--- src/rtl/fetch_pkg.sv ---
// -----------------------------------------------------------------------------
// fetch_pkg
// Shared types and constants for the instruction-fetch stage.
//   fetch_entry_t : one prefetch FIFO entry {instr, pc} at the default 32/32
//                   widths (fetch_unit builds the same layout at its own widths)
//   fetch_state_e : fetch sequencer states
//   INSTR_BYTES   : PC increment per instruction
// -----------------------------------------------------------------------------
package fetch_pkg;

  localparam int FETCH_ADDR_WIDTH  = 32;
  localparam int FETCH_INSTR_WIDTH = 32;
  localparam int INSTR_BYTES       = 4;

  typedef enum logic [1:0] {
    IDLE  = 2'd0,
    RUN   = 2'd1,
    DRAIN = 2'd2
  } fetch_state_e;

  typedef struct packed {
    logic [FETCH_INSTR_WIDTH-1:0] instr;
    logic [FETCH_ADDR_WIDTH-1:0]  pc;
  } fetch_entry_t;

endpackage

--- src/rtl/fetch_fifo.sv ---
// -----------------------------------------------------------------------------
// fetch_fifo
// Synchronous prefetch FIFO of fetch entries with flush.
//   clk, rst_n     : clock, asynchronous active-low reset
//   push, wdata    : write request and entry
//   pop            : remove head (ignored when empty)
//   flush          : discard all entries; wins over a push in the same cycle
//   rdata          : head entry (undefined when empty)
//   count          : number of stored entries
//   full, empty    : occupancy flags
// DEPTH must be a power of two so the pointers wrap naturally.
// -----------------------------------------------------------------------------
module fetch_fifo
  import fetch_pkg::*;
#(
  parameter int  DEPTH   = 4,
  parameter type entry_t = fetch_entry_t
) (
  input  logic                   clk,
  input  logic                   rst_n,
  input  logic                   push,
  input  entry_t                 wdata,
  input  logic                   pop,
  input  logic                   flush,
  output entry_t                 rdata,
  output logic [$clog2(DEPTH):0] count,
  output logic                   full,
  output logic                   empty
);

  localparam int PTR_W = $clog2(DEPTH);

  typedef logic [PTR_W-1:0] ptr_t;
  typedef logic [PTR_W:0]   cnt_t;

  localparam cnt_t DEPTH_CNT = cnt_t'(DEPTH);

  entry_t mem [DEPTH];
  ptr_t   wr_ptr;
  ptr_t   rd_ptr;
  logic   do_push;
  logic   do_pop;

  assign empty   = (count == '0);
  assign full    = (count == DEPTH_CNT);
  assign do_pop  = pop && !empty;
  // A push into a full FIFO is accepted only when the head leaves in the same cycle.
  assign do_push = push && (!full || do_pop);
  assign rdata   = mem[rd_ptr];

  // NOTE: sequential state is assigned with <= so every register samples the
  // values from before the edge, independent of statement order.
  always_ff @(posedge clk or negedge rst_n) begin
    if (!rst_n) begin
      wr_ptr <= '0;
      rd_ptr <= '0;
      count  <= '0;
    end else if (flush) begin
      wr_ptr <= '0;
      rd_ptr <= '0;
      count  <= '0;
    end else begin
      if (do_push) wr_ptr <= wr_ptr + ptr_t'(1);
      if (do_pop)  rd_ptr <= rd_ptr + ptr_t'(1);
      count <= count + cnt_t'(do_push) - cnt_t'(do_pop);
    end
  end

  // NOTE: the storage array has no reset; validity is tracked by count alone,
  // so clearing the data would only cost a reset net on every bit.
  always_ff @(posedge clk) begin
    if (do_push && !flush) mem[wr_ptr] <= wdata;
  end

endmodule

--- src/rtl/fetch_unit.sv ---
// -----------------------------------------------------------------------------
// fetch_unit
// Instruction-fetch stage: issues sequential word-aligned fetches over a
// valid/ready channel, buffers in-order responses in a prefetch FIFO and hands
// {instr, pc} to decode. A redirect flushes wrong-path work and restarts at
// the new PC; responses still in flight are counted down and dropped.
//
// Ports
//   clk_i, rst_i        : clock, asynchronous active-low reset
//   imem_req_o/addr_o   : fetch request valid and word address
//   imem_gnt_i          : request accepted
//   imem_rvalid_i/rdata : in-order, non-stallable response
//   redirect_i/pc_i     : single-cycle restart pulse and target (bits [1:0] ignored)
//   instr_valid_o       : head entry valid
//   instr_ready_i       : decode takes the head
//   instr_o, instr_pc_o : head instruction and its PC (zero when not valid)
//
// Build option
//   FETCH_BYPASS_EN : when defined, a response arriving into an empty FIFO
//                     with nothing to drop is presented to decode in the same
//                     cycle, and skips the FIFO if decode takes it.
// -----------------------------------------------------------------------------
module fetch_unit
  import fetch_pkg::*;
#(
  parameter int                    ADDR_WIDTH  = 32,
  parameter int                    INSTR_WIDTH = 32,
  parameter int                    FIFO_DEPTH  = 4,
  parameter logic [ADDR_WIDTH-1:0] RESET_PC    = '0
) (
  input  logic                   clk_i,
  input  logic                   rst_i,
  output logic                   imem_req_o,
  output logic [ADDR_WIDTH-1:0]  imem_addr_o,
  input  logic                   imem_gnt_i,
  input  logic                   imem_rvalid_i,
  input  logic [INSTR_WIDTH-1:0] imem_rdata_i,
  input  logic                   redirect_i,
  input  logic [ADDR_WIDTH-1:0]  redirect_pc_i,
  output logic                   instr_valid_o,
  input  logic                   instr_ready_i,
  output logic [INSTR_WIDTH-1:0] instr_o,
  output logic [ADDR_WIDTH-1:0]  instr_pc_o
);

  localparam int CNT_W = $clog2(FIFO_DEPTH) + 1;

  localparam logic [ADDR_WIDTH-1:0] PC_STEP    = ADDR_WIDTH'(INSTR_BYTES);
  localparam logic [ADDR_WIDTH-1:0] ALIGN_MASK = ~ADDR_WIDTH'(INSTR_BYTES - 1);

  typedef logic [CNT_W-1:0] cnt_t;

  // Same layout as fetch_entry_t, sized by this instance's parameters.
  typedef struct packed {
    logic [INSTR_WIDTH-1:0] instr;
    logic [ADDR_WIDTH-1:0]  pc;
  } entry_t;

  fetch_state_e          state;
  logic [ADDR_WIDTH-1:0] fetch_pc;
  logic [ADDR_WIDTH-1:0] resp_pc;
  logic [ADDR_WIDTH-1:0] redirect_target;
  cnt_t                  outstanding;
  cnt_t                  drop_cnt;
  cnt_t                  drop_next;
  cnt_t                  outstanding_after;
  cnt_t                  issue_cnt;
  cnt_t                  rvalid_cnt;
  cnt_t                  fifo_count;
  logic                  issue;
  logic                  resp_accept;
  logic                  fifo_push;
  logic                  fifo_pop;
  logic                  fifo_full;
  logic                  fifo_empty;
  entry_t                resp_entry;
  entry_t                fifo_head;
  entry_t                head;

  assign redirect_target = redirect_pc_i & ALIGN_MASK;

  // Credit rule: buffered plus in-flight never exceeds the FIFO depth, which
  // is what lets responses arrive without backpressure.
  assign imem_req_o  = (state == RUN) && !redirect_i && !fifo_full &&
                       ((int'(fifo_count) + int'(outstanding)) < FIFO_DEPTH);
  assign imem_addr_o = fetch_pc;

  assign issue             = imem_req_o && imem_gnt_i;
  assign issue_cnt         = cnt_t'(issue);
  assign rvalid_cnt        = cnt_t'(imem_rvalid_i);
  assign outstanding_after = outstanding - rvalid_cnt;

  // A response is kept only on the correct path: nothing left to drop and no
  // redirect killing it in this very cycle.
  assign resp_accept = imem_rvalid_i && !redirect_i && (drop_cnt == '0);
  assign resp_entry  = '{instr: imem_rdata_i, pc: resp_pc};

  // Responses to drop: on a redirect, everything still in flight once this
  // cycle's response (itself discarded) has been counted.
  // NOTE: combinational blocks assign a default first so no path leaves the
  // output unassigned, which would infer a latch.
  always_comb begin
    drop_next = drop_cnt;
    if (redirect_i) begin
      drop_next = outstanding_after;
    end else if (imem_rvalid_i && (drop_cnt != '0)) begin
      drop_next = drop_cnt - cnt_t'(1);
    end
  end

  always_ff @(posedge clk_i or negedge rst_i) begin
    if (!rst_i) begin
      state       <= IDLE;
      fetch_pc    <= RESET_PC;
      resp_pc     <= RESET_PC;
      outstanding <= '0;
      drop_cnt    <= '0;
    end else begin
      outstanding <= outstanding + issue_cnt - rvalid_cnt;
      drop_cnt    <= drop_next;

      if (redirect_i) begin
        fetch_pc <= redirect_target;
        resp_pc  <= redirect_target;
      end else begin
        if (issue)       fetch_pc <= fetch_pc + PC_STEP;
        if (resp_accept) resp_pc  <= resp_pc + PC_STEP;
      end

      case (state)
        IDLE:    state <= RUN;
        RUN:     if (redirect_i && (outstanding_after != '0)) state <= DRAIN;
        // Leaves as soon as the last stale response is seen, even if a second
        // redirect arrives meanwhile; a redirect that finds nothing in flight
        // also lands back in RUN.
        DRAIN:   if (drop_next == '0) state <= RUN;
        default: state <= IDLE;
      endcase
    end
  end

  // Only a real head leaves the FIFO; the redirect flush leaves a same-cycle
  // pop intact because the head is read before the edge.
  assign fifo_pop = !fifo_empty && instr_ready_i;

`ifdef FETCH_BYPASS_EN
  logic bypass;

  assign bypass        = fifo_empty && resp_accept;
  assign fifo_push     = resp_accept && !(bypass && instr_ready_i);
  assign instr_valid_o = !fifo_empty || bypass;
  assign head          = fifo_empty ? resp_entry : fifo_head;
`else
  assign fifo_push     = resp_accept;
  assign instr_valid_o = !fifo_empty;
  assign head          = fifo_head;
`endif

  // Gate the head so decode sees zeros instead of stale storage when idle.
  assign instr_o    = instr_valid_o ? head.instr : '0;
  assign instr_pc_o = instr_valid_o ? head.pc    : '0;

  fetch_fifo #(
    .DEPTH   (FIFO_DEPTH),
    .entry_t (entry_t)
  ) u_fifo (
    .clk   (clk_i),
    .rst_n (rst_i),
    .push  (fifo_push),
    .wdata (resp_entry),
    .pop   (fifo_pop),
    .flush (redirect_i),
    .rdata (fifo_head),
    .count (fifo_count),
    .full  (fifo_full),
    .empty (fifo_empty)
  );

endmodule

--- config.mk ---
export PLATFORM = asap7
export DESIGN_NAME = fetch_unit
export DESIGN_NICKNAME = d
export VERILOG_FILES = /design/src/rtl/fetch_pkg.sv /design/src/rtl/fetch_fifo.sv /design/src/rtl/fetch_unit.sv
export SDC_FILE = /design/constraint.sdc
export NUM_CORES = 1
export LEC_CHECK = 0
export ABC_CLOCK_PERIOD_IN_PS = 910
export BUFFER_PORTS_ARGS = -buffer_cell BUFx4_ASAP7_75t_R
export CAP_MARGIN = 20
export CORE_MARGIN = 1
export CORE_UTILIZATION = 40
export CORNER = WC
export DETAILED_ROUTE_END_ITERATION = 10
export SKIP_LAST_GASP = 1
export SLEW_MARGIN = 15
export SYNTH_ARGS = -nofsm -noshare
export SYNTH_HDL_FRONTEND = slang
export SYNTH_HIERARCHICAL = 1
export SYNTH_MINIMUM_KEEP_SIZE = 0
export SYNTH_SLANG_ARGS = --single-unit
--- constraint.sdc ---
# times in ps, capacitances in fF
create_clock -name clk_i -period 910 [get_ports clk_i]
set_clock_uncertainty 5 [all_clocks]
set_input_delay 227.5 -clock clk_i [delete_from_list [all_inputs] [get_ports clk_i]]
set_output_delay 227.5 -clock clk_i [all_outputs]
set_load 5 [all_outputs]
After elaboration in Yosys (flattened, before gate mapping)
Memory sizes are Yosys's and may differ from the RTL's.
Index checks and enable logic that the tools add are counted.

word-level totals
  memories = 1
  bits in writable memories = 256
  bits in registers = 79
  input bits = 70
  output and inout port bits = 98

operators by class
  add/subtract/negate cells = 11
  reduce and logical (&&, ||, !) cells = 27
  $lt $le $gt $ge = 1
  eq/ne operators = 5
  muxes and demuxes = 18

memories
  memory      words  bits a word  rd ports  clocked after Yosys merged registers in  write ports  RTL line          text
  u_fifo.mem  4      64           1         0                                        1            fetch_fifo.sv:38  entry_t mem [DEPTH];

operator list
  kind                                                  count
  two-way mux 32 bit                                    6
  adder 32 x 3 -> 32 bit (second input constant)        2
  logical AND 1 bit                                     12
  two-way mux 2 bit                                     6
  zero test 3 bit                                       3
  two-way mux 3 bit                                     3
  subtractor 3 x 1 -> 3 bit                             3
  nonzero test 2 bit                                    4
  adder 3 x 1 -> 3 bit                                  2
  one-hot mux 2 bit (3 select lines)                    1
  nonzero test 3 bit                                    2
  adder 2 x 1 -> 2 bit (second input constant)          2
  adder 3 x 3 -> 4 bit                                  1
  < comparator 4 x 3 -> 1 bit (second input constant)   1
  equality test 3 bit (second input constant)           1
  zero test 1 bit                                       3
  subtractor 3 x 1 -> 3 bit (second input constant)     1
  equality test 2 x 1 -> 1 bit (second input constant)  1
  equality test 2 bit (second input constant)           1
  zero test 2 bit                                       1
  two-way mux 1 bit                                     2
  != test 2 x 1 -> 1 bit (second input constant)        1
  != test 2 bit (second input constant)                 1
  AND reduction 2 bit                                   1
  logical OR 1 bit                                      1

Logic depth before layout (Yosys ltp)
Gate-level depths: netlist (run 1).

  depth in word-level cells = 9
  depth in mapped cells = 12
  gate-level depth less buffers = 9

Modules after synthesis
The synthesis (run 1) kept the hierarchy.

by module, submodules not included
  module      instances  area an instance (um^2)  cells each
  fetch_fifo  1          181.550                  1392
  fetch_unit  1          69.226                   537

Worst setup path before layout (run 1)
Ideal clock, no wire load.

  path type = input port to flip-flop
  from = in imem_rvalid_i
  to = reg u_fifo.count[2]
  path buffers = 3
  stages = 12
  path slack = 141.3 ps
  setup time = 33.8 ps
  data arrival time = 730.0 ps
  cell sequence = BUFx2 > NAND2x1 > OR3x1 > BUFx2 > NOR2x1 > BUFx6f > XOR2x2 > AND2x2 > FAx1 > XNOR2x2 > XNOR2x2 > AND2x2

on the way
  cells in the longest elaborated chain, start to end = 6

RTL lines
  item                            RTL line          text
  from (decl)                     fetch_unit.sv:36  input logic imem_rvalid_i,
  logical AND 1 bit (2 in a row)  fetch_unit.sv:95  assign resp_accept = imem_rvalid_i && !redirect_i && (drop_cnt == '0);
  net fifo_push                   fetch_unit.sv:72  logic fifo_push;
  logical AND 1 bit               fetch_fifo.sv:48  assign do_push = push && (!full || do_pop);
  adder 3 x 1 -> 3 bit            fetch_fifo.sv:65  count <= count + cnt_t'(do_push) - cnt_t'(do_pop);
  subtractor 3 x 1 -> 3 bit       fetch_fifo.sv:65
  two-way mux 3 bit               fetch_fifo.sv:58  end else if (flush) begin
  to (signal assigned)            fetch_fifo.sv:65
  to (decl)                       fetch_fifo.sv:26  output logic [$clog2(DEPTH):0] count,

The timed path passes the listed nets, and every way through them passes these cells.
A chain may end at the register's enable or synchronous reset.

==> results.cfg, run 1 <==
[timing]
timing.slew.headroom_pct = 13.2
tightest_slew_ps = 278
maxSlewViolCount = 0
setup-violations-final = 0
final.setup.tns_ps = 0
min_period_over_period_pct = 92.5
hold_violations = 0
fmax_ghz = 1.19
final_period_minus_worst_setup_slack_ps = 842
grt_setup_unrepaired = false

[logic_synthesis]
netlist.area_leader.share_pct = 29.8
ys_warn_count = 33
synth.ff_latch_count = 331
syn_inst = 1929
async_reset_ff_share_pct = 22.7
cells_taking_the_most_area_after_synthesis = DFFHQNx1 (30%), AO21x1 (12%), DFFASRHQNx1 (11%)
synth_area_per_cell_um2 = 0.130
post_synth_instance_area_um2 = 251
synth_top_flop_cell = DFFHQNx1
synth_seq_area_share_pct = 41.1
synthTopCellsByCount = AO21x1 (354), DFFHQNx1 (256), INVx1 (213), NOR2x1 (143), AOI21x1 (134)
synth_area_leader_cell = DFFHQNx1
ys_types = 48
synth.most_common_cell = AO21x1

[cts]
clk_transition_reported_paths_ps = 23
cts_post_setup_buffers_inserted = 0
htreeDepth = 1
post_cts_hold_buffer_count = 0
tritoncts = done
cts-resized-gates = 0
clock_latency_ps = 133
max_clock_buf_depth = 3
cts_inserted_buffers = 22
clockRootBuffer = BUFx8
clock_sink_count = 331

[critical_path]
critPathSlowestCell = DFFASRHQNx1
endpoint_kind = output port
worst-endpoint-arrival_ps = 609
cp_data_required_time_ps = 678
path_cells = BUFx6f -> BUFx5 -> NAND2x1 -> OA211x2 -> AO21x1 -> AND2x2 -> BUFx4
worst-path-max-fanout = 48
start_kind = register
worst-r2r-cell-count = 9
critPathKind = register to output port
max_stage_delay_ps = 111

[detailed_routing]
post-route-drc-count = 0
drtAntennaViolNets = 0
dr_vias_cell = 7.44
detail_route.wirelength.m2_mm = 2.32
wl_m3_mm = 2.48
post_drt_wl_per_cell_um = 2.34
m4RoutedLength_um = 433
finalWirelength_mm = 5.34
number_of_iterations_in_the_first_detailed_routing_pass = 4
dr.first_iter.drc_count = 406
detailroute.via_count = 16990

[status]
run_status = completed

[floorplanning]
initial_utilization_pct = 40.4
std_cell_core_area_um2 = 621
placement_rows = 92
die-area_um2 = 731
chipHeight_um = 27.0
pin_count = 168
die_width_um = 27.0

[pwr]
leakage_component_of_the_power_nw = 3630
maximum_resistive_drop_on_vdd_v = 0.00134
power.density_cell_area_nw_per_um2 = 3470

[global_routing]
grt_use_total_pct = 8.61
grt_start_max_net_pins = 85
first_global_vias = 15628
grt_first_pass_wirelength_mm = 8.30
globalRoute.totalOverflow = 0

[cells_and_area]
synthToLayoutAreaGrowth_pct = 8.84
post-route-util_pct = 44.0
num-nets-final = 2158
drive_gt1_share_pct = 27.5
filler_cell_count = 3057
insertedDiodeCount = 0

[placed_design]
gp_congestion = 0.540
detailed_place_hpwl_mm = 3.40
io_buffer_count = 163

[min_path]
min-delay-path-class = register to register
hold_depth = 1

[job]
max-cap-violations = 0
==> registers in the layout, summed over array words and instances (netlist names) <==
name	count
u_fifo/mem	256
u_fifo/wr_ptr	2
drop_cnt	3
u_fifo/rd_ptr	2
imem_addr_o	30
u_fifo/count	3
state	2
resp_pc	30
outstanding	3
==> kinds of logic after synthesis <==
family | synth area share [%]
compound gates | 28.0
xor+xnor | 2.62
fa+ha+maj | 0.163
buf+inv | 10.4
flops | 41.1
other cells | 0.0523
simple gates | 17.6
==> cells in the final DEF (no fill, tap or decap), types with 6 or more instances in the layout <==
| cell type | Yosys | layout |
|---|---|---|
| AND2x2 | 96 | 96 |
| AND3x1 | 79 | 79 |
| AO21x1 | 354 | 354 |
| AO21x2 | 83 | 83 |
| AO221x1 | 6 | 6 |
| AOI21x1 | 134 | 134 |
| BUFx16f | 0 | 20 |
| BUFx2 | 81 | 22 |
| BUFx3 | 19 | 8 |
| BUFx4 | 0 | 163 |
| BUFx5 | 1 | 6 |
| BUFx6f | 16 | 7 |
| DFFASRHQNx1 | 75 | 75 |
| DFFHQNx1 | 256 | 256 |
| INVx1 | 213 | 210 |
| NAND2x1 | 83 | 83 |
| NOR2x1 | 143 | 143 |
| OA211x2 | 74 | 74 |
| OA21x2 | 12 | 12 |
| OAI21x1 | 22 | 22 |
| OR2x2 | 8 | 8 |
| OR3x1 | 29 | 29 |
| OR4x1 | 22 | 22 |
| OR5x1 | 9 | 9 |
| TIEHIx1 | 2 | 75 |
| TIELOx1 | 1 | 10 |
| XNOR2x2 | 37 | 37 |
==> metal layers <==
metal / vias up / part of all wire (%) / global-route usage [%]
M1: 6666 / - / -
M2: 9437 / 43 / 21.9
M3: 796 / 46 / 16.8
M4: 89 / 8.1 / 2.17
M5: 2 / 1.8 / 1.15
M6: 0 / 0.056 / 0
M7: - / 0 / 0
==> power by group <==
group          leakage (nW)  internal, mW  switching, mW
clock                   193         0.159          0.124
sequential              997         0.414         0.0310
combinational          2440         0.122         0.0947
total                  3630         0.694          0.250
==> metrics by stage <==
| stage | hold slack (ps) | worst slack [ps] | power [mW] | cell area (um^2) | cells |
|---|---|---|---|---|---|
| floorplan | 78.4 | 141 | 0.639 | 254 | 2011 |
| global placement | 87.0 | 126 | 0.672 | 263 | 2246 |
| detailed placement | 84.5 | 119 | 0.674 | 263 | 2246 |
| CTS | 85.4 | 74.2 | 0.952 | 273 | 2285 |
| global route | 87.6 | 48.0 | 0.977 | 273 | 2285 |
| finish | 84.0 | 68.2 | 0.948 | 273 | 2285 |
==> worst max-delay path, delay by kind of cell, from the launching register on <==
family | cells | cell delay, ps
compound gates | 2 | 99
simple gates | 2 | 60
buf+inv | 3 | 178
flops | 1 | 111
==> path summary, 6_finish.rpt <==
kind / start / endpoint / slack (ps)
worst max-delay path: u_fifo/rd_ptr[0] / instr_pc_o[28] / 68
worst min-delay path: imem_addr_o[11] / imem_addr_o[11] / 84
worst max register to register: u_fifo/count[1] / outstanding[2] / 224
worst min register to register: imem_addr_o[11] / imem_addr_o[11] / 84
max in group asynchronous: rst_i / resp_pc[11] / 581
min in group asynchronous: rst_i / outstanding[2] / 133
==> final cells by class <==
| cell class | count | area, um^2 | share of cell area [%] |
|---|---|---|---|
| multi-input combinational | 1230 | 121 | 44.5 |
| tap | 184 | 5.37 | 1.97 |
| sequential | 331 | 103 | 37.8 |
| tie | 85 | 3.72 | 1.36 |
| timing repair buffer | 201 | 20.3 | 7.44 |
| inverter | 215 | 9.49 | 3.48 |
| clock buffer | 35 | 8.76 | 3.21 |
| clock inverter | 4 | 0.816 | 0.299 |
Power figures use the tool's default switching activity.
==> run 2, diff against run 1 <==
Settings changed: PLACE_DENSITY_LB_ADDON set to 0.08.
==> results.cfg, run 2 (synthesis results as in run 1) <==
[cells_and_area]
commonest_non_fill_non_tap_cells_in_the_layout = AO21x1 (354), DFFHQNx1 (256), INVx1 (210)
max_ffs_per_register = 256
layout.cells.most_common = AO21x1
insertedDiodeCount = 0
max_flop_register = u_fifo/mem
multiInputGateArea_um2 = 121
synthToLayoutAreaGrowth_pct = 8.55
filler_cell_count = 3178
num-nets-final = 2159
final-instance-count-excl-fill = 2285
drive_gt1_share_pct = 27.5
final-seq-area_um2 = 103
finalInstanceArea_um2 = 272

[detailed_routing]
dr_vias_cell = 7.37
detailroute.via_count = 16845
dr.first_iter.drc_count = 383
post_drt_wl_per_cell_um = 2.38
m4RoutedLength_um = 364
wl_m3_mm = 2.55
drtAntennaViolNets = 0
post-route-drc-count = 0
number_of_iterations_in_the_first_detailed_routing_pass = 4
detail_route.wirelength.m2_mm = 2.43
finalWirelength_mm = 5.45

[pwr]
power.density_cell_area_nw_per_um2 = 3390
leakage_component_of_the_power_nw = 3620
maximum_resistive_drop_on_vdd_v = 0.00120

[cts]
cts-resized-gates = 0
post_cts_hold_buffer_count = 0
clock_latency_ps = 129
cts_post_setup_buffers_inserted = 0
cts_inserted_buffers = 21
clk_transition_reported_paths_ps = 23
tritoncts = done
max_clock_buf_depth = 3
htreeDepth = 1
clockRootBuffer = BUFx8
clock_sink_count = 331

[global_routing]
grt_use_total_pct = 8.73
grt_first_pass_wirelength_mm = 8.35
first_global_vias = 15439
globalRoute.totalOverflow = 0
grt_start_max_net_pins = 65

[placed_design]
gp_congestion = 0.542
instance_count_after_placement_with_tap_cells_included = 2248
detailed_place_hpwl_mm = 3.45
io_buffer_count = 163
placement.cell_area_um2 = 264
post-place-ws_ps = 115

[status]
run_status = completed

[timing]
final.setup.tns_ps = 0
worst_hold_slack_ps = 85.9
hold_violations = 0
layout_setup_ws_ps = 47.1
grt_setup_unrepaired = false
final_period_minus_worst_setup_slack_ps = 863
tightest_slew_ps = 273
min_period_over_period_pct = 94.8
maxSlewViolCount = 0
setup-violations-final = 0
timing.slew.headroom_pct = 14.8
fmax_ghz = 1.16

[floorplanning]
die_width_um = 27.0
initial_utilization_pct = 40.4
placement_rows = 92
die-area_um2 = 731
std_cell_core_area_um2 = 621
chipHeight_um = 27.0
pin_count = 168

[critical_path]
worst-endpoint-arrival_ps = 630
start_kind = register
worst-path-max-fanout = 54
critPathKind = register to output port
cp_data_required_time_ps = 678
endpoint_kind = output port

[min_path]
min-delay-path-class = register to register

[job]
max-cap-violations = 0
==> run 2: cell count changes in the layout (fill, tap and decap cells not counted), sizes merged <==
cell     change
INV          +3
BUF          -2
CKINVDC      -1
==> run 2: routing by layer <==
layer | part of all wire (%) | GRT usage (%) | vias up
M1 | - | - | 6667
M2 | 45 | 22.2 | 9386
M3 | 47 | 17.2 | 690
M4 | 6.7 | 1.79 | 102
M5 | 1.7 | 1.26 | 0
M6 | 0 | 0 | 0
M7 | 0 | 0 | -
==> run 2: path summary, 6_finish.rpt <==
path	startpoint	end	slack, ps	cells after the start
setup / recovery	u_fifo/rd_ptr[0]	instr_o[18]	47	8
hold / removal	imem_addr_o[11]	imem_addr_o[11]	86	1
setup reg to reg	u_fifo/count[1]	u_fifo/mem[0][40]	182	8
hold reg to reg	imem_addr_o[11]	imem_addr_o[11]	86	1
max in group asynchronous	rst_i	imem_addr_o[31]	573	2
min in group asynchronous	rst_i	state[1]	132	1
==> run 2: where the power goes <==
part,switching (mW),internal (mW),total (mW)
Sequential,0.0311,0.414,0.446
Clock,0.122,0.137,0.260
Combinational,0.0941,0.122,0.218
==> run 2: final cells by class <==
class / count / area share [%]
Inverter: 215 / 3.49
Tap cell: 184 / 1.97
Multi-Input combinational cell: 1230 / 44.6
Sequential cell: 331 / 37.9
Clock buffer: 31 / 2.79
Clock inverter: 6 / 0.262
Tie cell: 85 / 1.37
Timing Repair Buffer: 203 / 7.65
==> run 2: metrics by stage <==
step	total power, mW	utilization, %
after floorplan	0.639	-
after global placement	0.674	42.4
after detailed placement	0.675	42.5
after CTS	0.930	43.8
after global routing	0.954	43.8
final	0.924	43.8
==> run 2: critical path, stage by stage, from the launching register on <==
cell	delay [ps]
DFFASRHQNx1	125
BUFx6f	51
BUFx4f	38
BUFx6f	67
NAND2x1	25
OA211x2	56
AO21x1	36
AND2x2	31
BUFx4	47
==> run 3, diff against run 2 <==
Settings changed: RECOVER_POWER set to 50.
==> results.cfg, run 3 (synthesis results as in run 1) <==
[status]
run_status = complete, but fails checks
violations = max-slew violations

[timing]
layout_setup_ws_ps = 47.8
final.setup.tns_ps = 0
final_period_minus_worst_setup_slack_ps = 862
min_period_over_period_pct = 94.8
maxSlewViolCount = 301
timing.slew.headroom_pct = -62.9
tightest_slew_ps = 521
hold_violations = 0
setup-violations-final = 0
fmax_ghz = 1.16
worst_hold_slack_ps = 86.5
grt_setup_unrepaired = false

[placed_design]
gp_congestion = 0.542
instance_count_after_placement_with_tap_cells_included = 2248
placement.cell_area_um2 = 264
post-place-ws_ps = 115
detailed_place_hpwl_mm = 3.45
io_buffer_count = 163

[cts]
post_cts_hold_buffer_count = 0
cts_inserted_buffers = 21
max_clock_buf_depth = 3
clock_sink_count = 331
clk_transition_reported_paths_ps = 23
tritoncts = done
cts-resized-gates = 0
cts_post_setup_buffers_inserted = 0
clock_latency_ps = 129
htreeDepth = 1
clockRootBuffer = BUFx8

[cells_and_area]
filler_cell_count = 3186
layout.cells.most_common = AO21x1
commonest_non_fill_non_tap_cells_in_the_layout = AO21x1 (354), DFFHQNx1 (256), INVx1 (212)
max_flop_register = u_fifo/mem
drive_gt1_share_pct = 27.3
insertedDiodeCount = 0
max_ffs_per_register = 256
post-route-util_pct = 43.7
num-nets-final = 2159
synthToLayoutAreaGrowth_pct = 8.30
finalInstanceArea_um2 = 272
final-instance-count-excl-fill = 2285

[detailed_routing]
detailroute.via_count = 16962
post_drt_wl_per_cell_um = 2.39
number_of_iterations_in_the_first_detailed_routing_pass = 4
post-route-drc-count = 0
drtAntennaViolNets = 0
dr.first_iter.drc_count = 432
finalWirelength_mm = 5.45
dr_vias_cell = 7.42

[global_routing]
grt_start_max_net_pins = 65
grt_use_total_pct = 8.73
grt_first_pass_wirelength_mm = 8.35
first_global_vias = 15439
globalRoute.totalOverflow = 0

[pwr]
leakage_component_of_the_power_nw = 3590
p_total_mw = 0.924
maximum_resistive_drop_on_vdd_v = 0.00120
power.density_cell_area_nw_per_um2 = 3400

[critical_path]
cp_data_required_time_ps = 678
worst-path-max-fanout = 54
endpoint_kind = output port
start_kind = register
worst-endpoint-arrival_ps = 630
critPathKind = register to output port

[floorplanning]
die_width_um = 27.0
chipHeight_um = 27.0
initial_utilization_pct = 40.4
die-area_um2 = 731
pin_count = 168
std_cell_core_area_um2 = 621
placement_rows = 92

[job]
max-cap-violations = 0

[min_path]
min-delay-path-class = register to register
run 3: routing by layer:
| metal | vias to the layer above | wire [um] | GRT usage [%] |
|---|---|---|---|
| M1 | 6667 | - | - |
| M3 | 733 | 2560 | 17.2 |
| M2 | 9458 | 2420 | 22.2 |
| M6 | 0 | 0 | 0 |
| M5 | 0 | 95 | 1.26 |
| M4 | 104 | 372 | 1.79 |
| M7 | - | 0 | 0 |
run 3: final cells by class:
cell class / instances / area (um^2) / area share, %
Sequential cell: 331 / 103 / 38.0
Inverter: 215 / 9.46 / 3.48
Timing Repair Buffer: 203 / 20.4 / 7.51
Clock inverter: 6 / 0.714 / 0.263
Tap cell: 184 / 5.37 / 1.98
Clock buffer: 31 / 7.60 / 2.80
Multi-Input combinational cell: 1230 / 121 / 44.6
Tie cell: 85 / 3.72 / 1.37
run 3: report_power, final:
part           leakage (nW)  switching [mW]  internal, mW  total, mW
Sequential              997          0.0310         0.414      0.446
Clock                   168           0.122         0.137      0.259
Combinational          2430          0.0941         0.122      0.218
Total                  3590           0.248         0.673      0.924
run 3: worst max-delay path: stages, from the launching register on:
cell and delay [ps]:
DFFASRHQNx1 126, BUFx6f 51, BUFx4f 38, BUFx6f 67, NAND2x1 25, OA211x2 56, AO21x1 36, AND2x2 31
BUFx4 47
run 3: worst paths after layout:
path                             startpoint                 to  slack, ps  cells after the start
max                        u_fifo/rd_ptr[0]        instr_o[18]         48                      8
min                         imem_addr_o[11]    imem_addr_o[11]         87                      1
max in group asynchronous             rst_i    imem_addr_o[31]        483                      2
min reg2reg                 imem_addr_o[11]    imem_addr_o[11]         87                      1
max reg2reg                 u_fifo/count[1]  u_fifo/mem[0][30]         50                      8
min in group asynchronous             rst_i           state[1]        176                      1
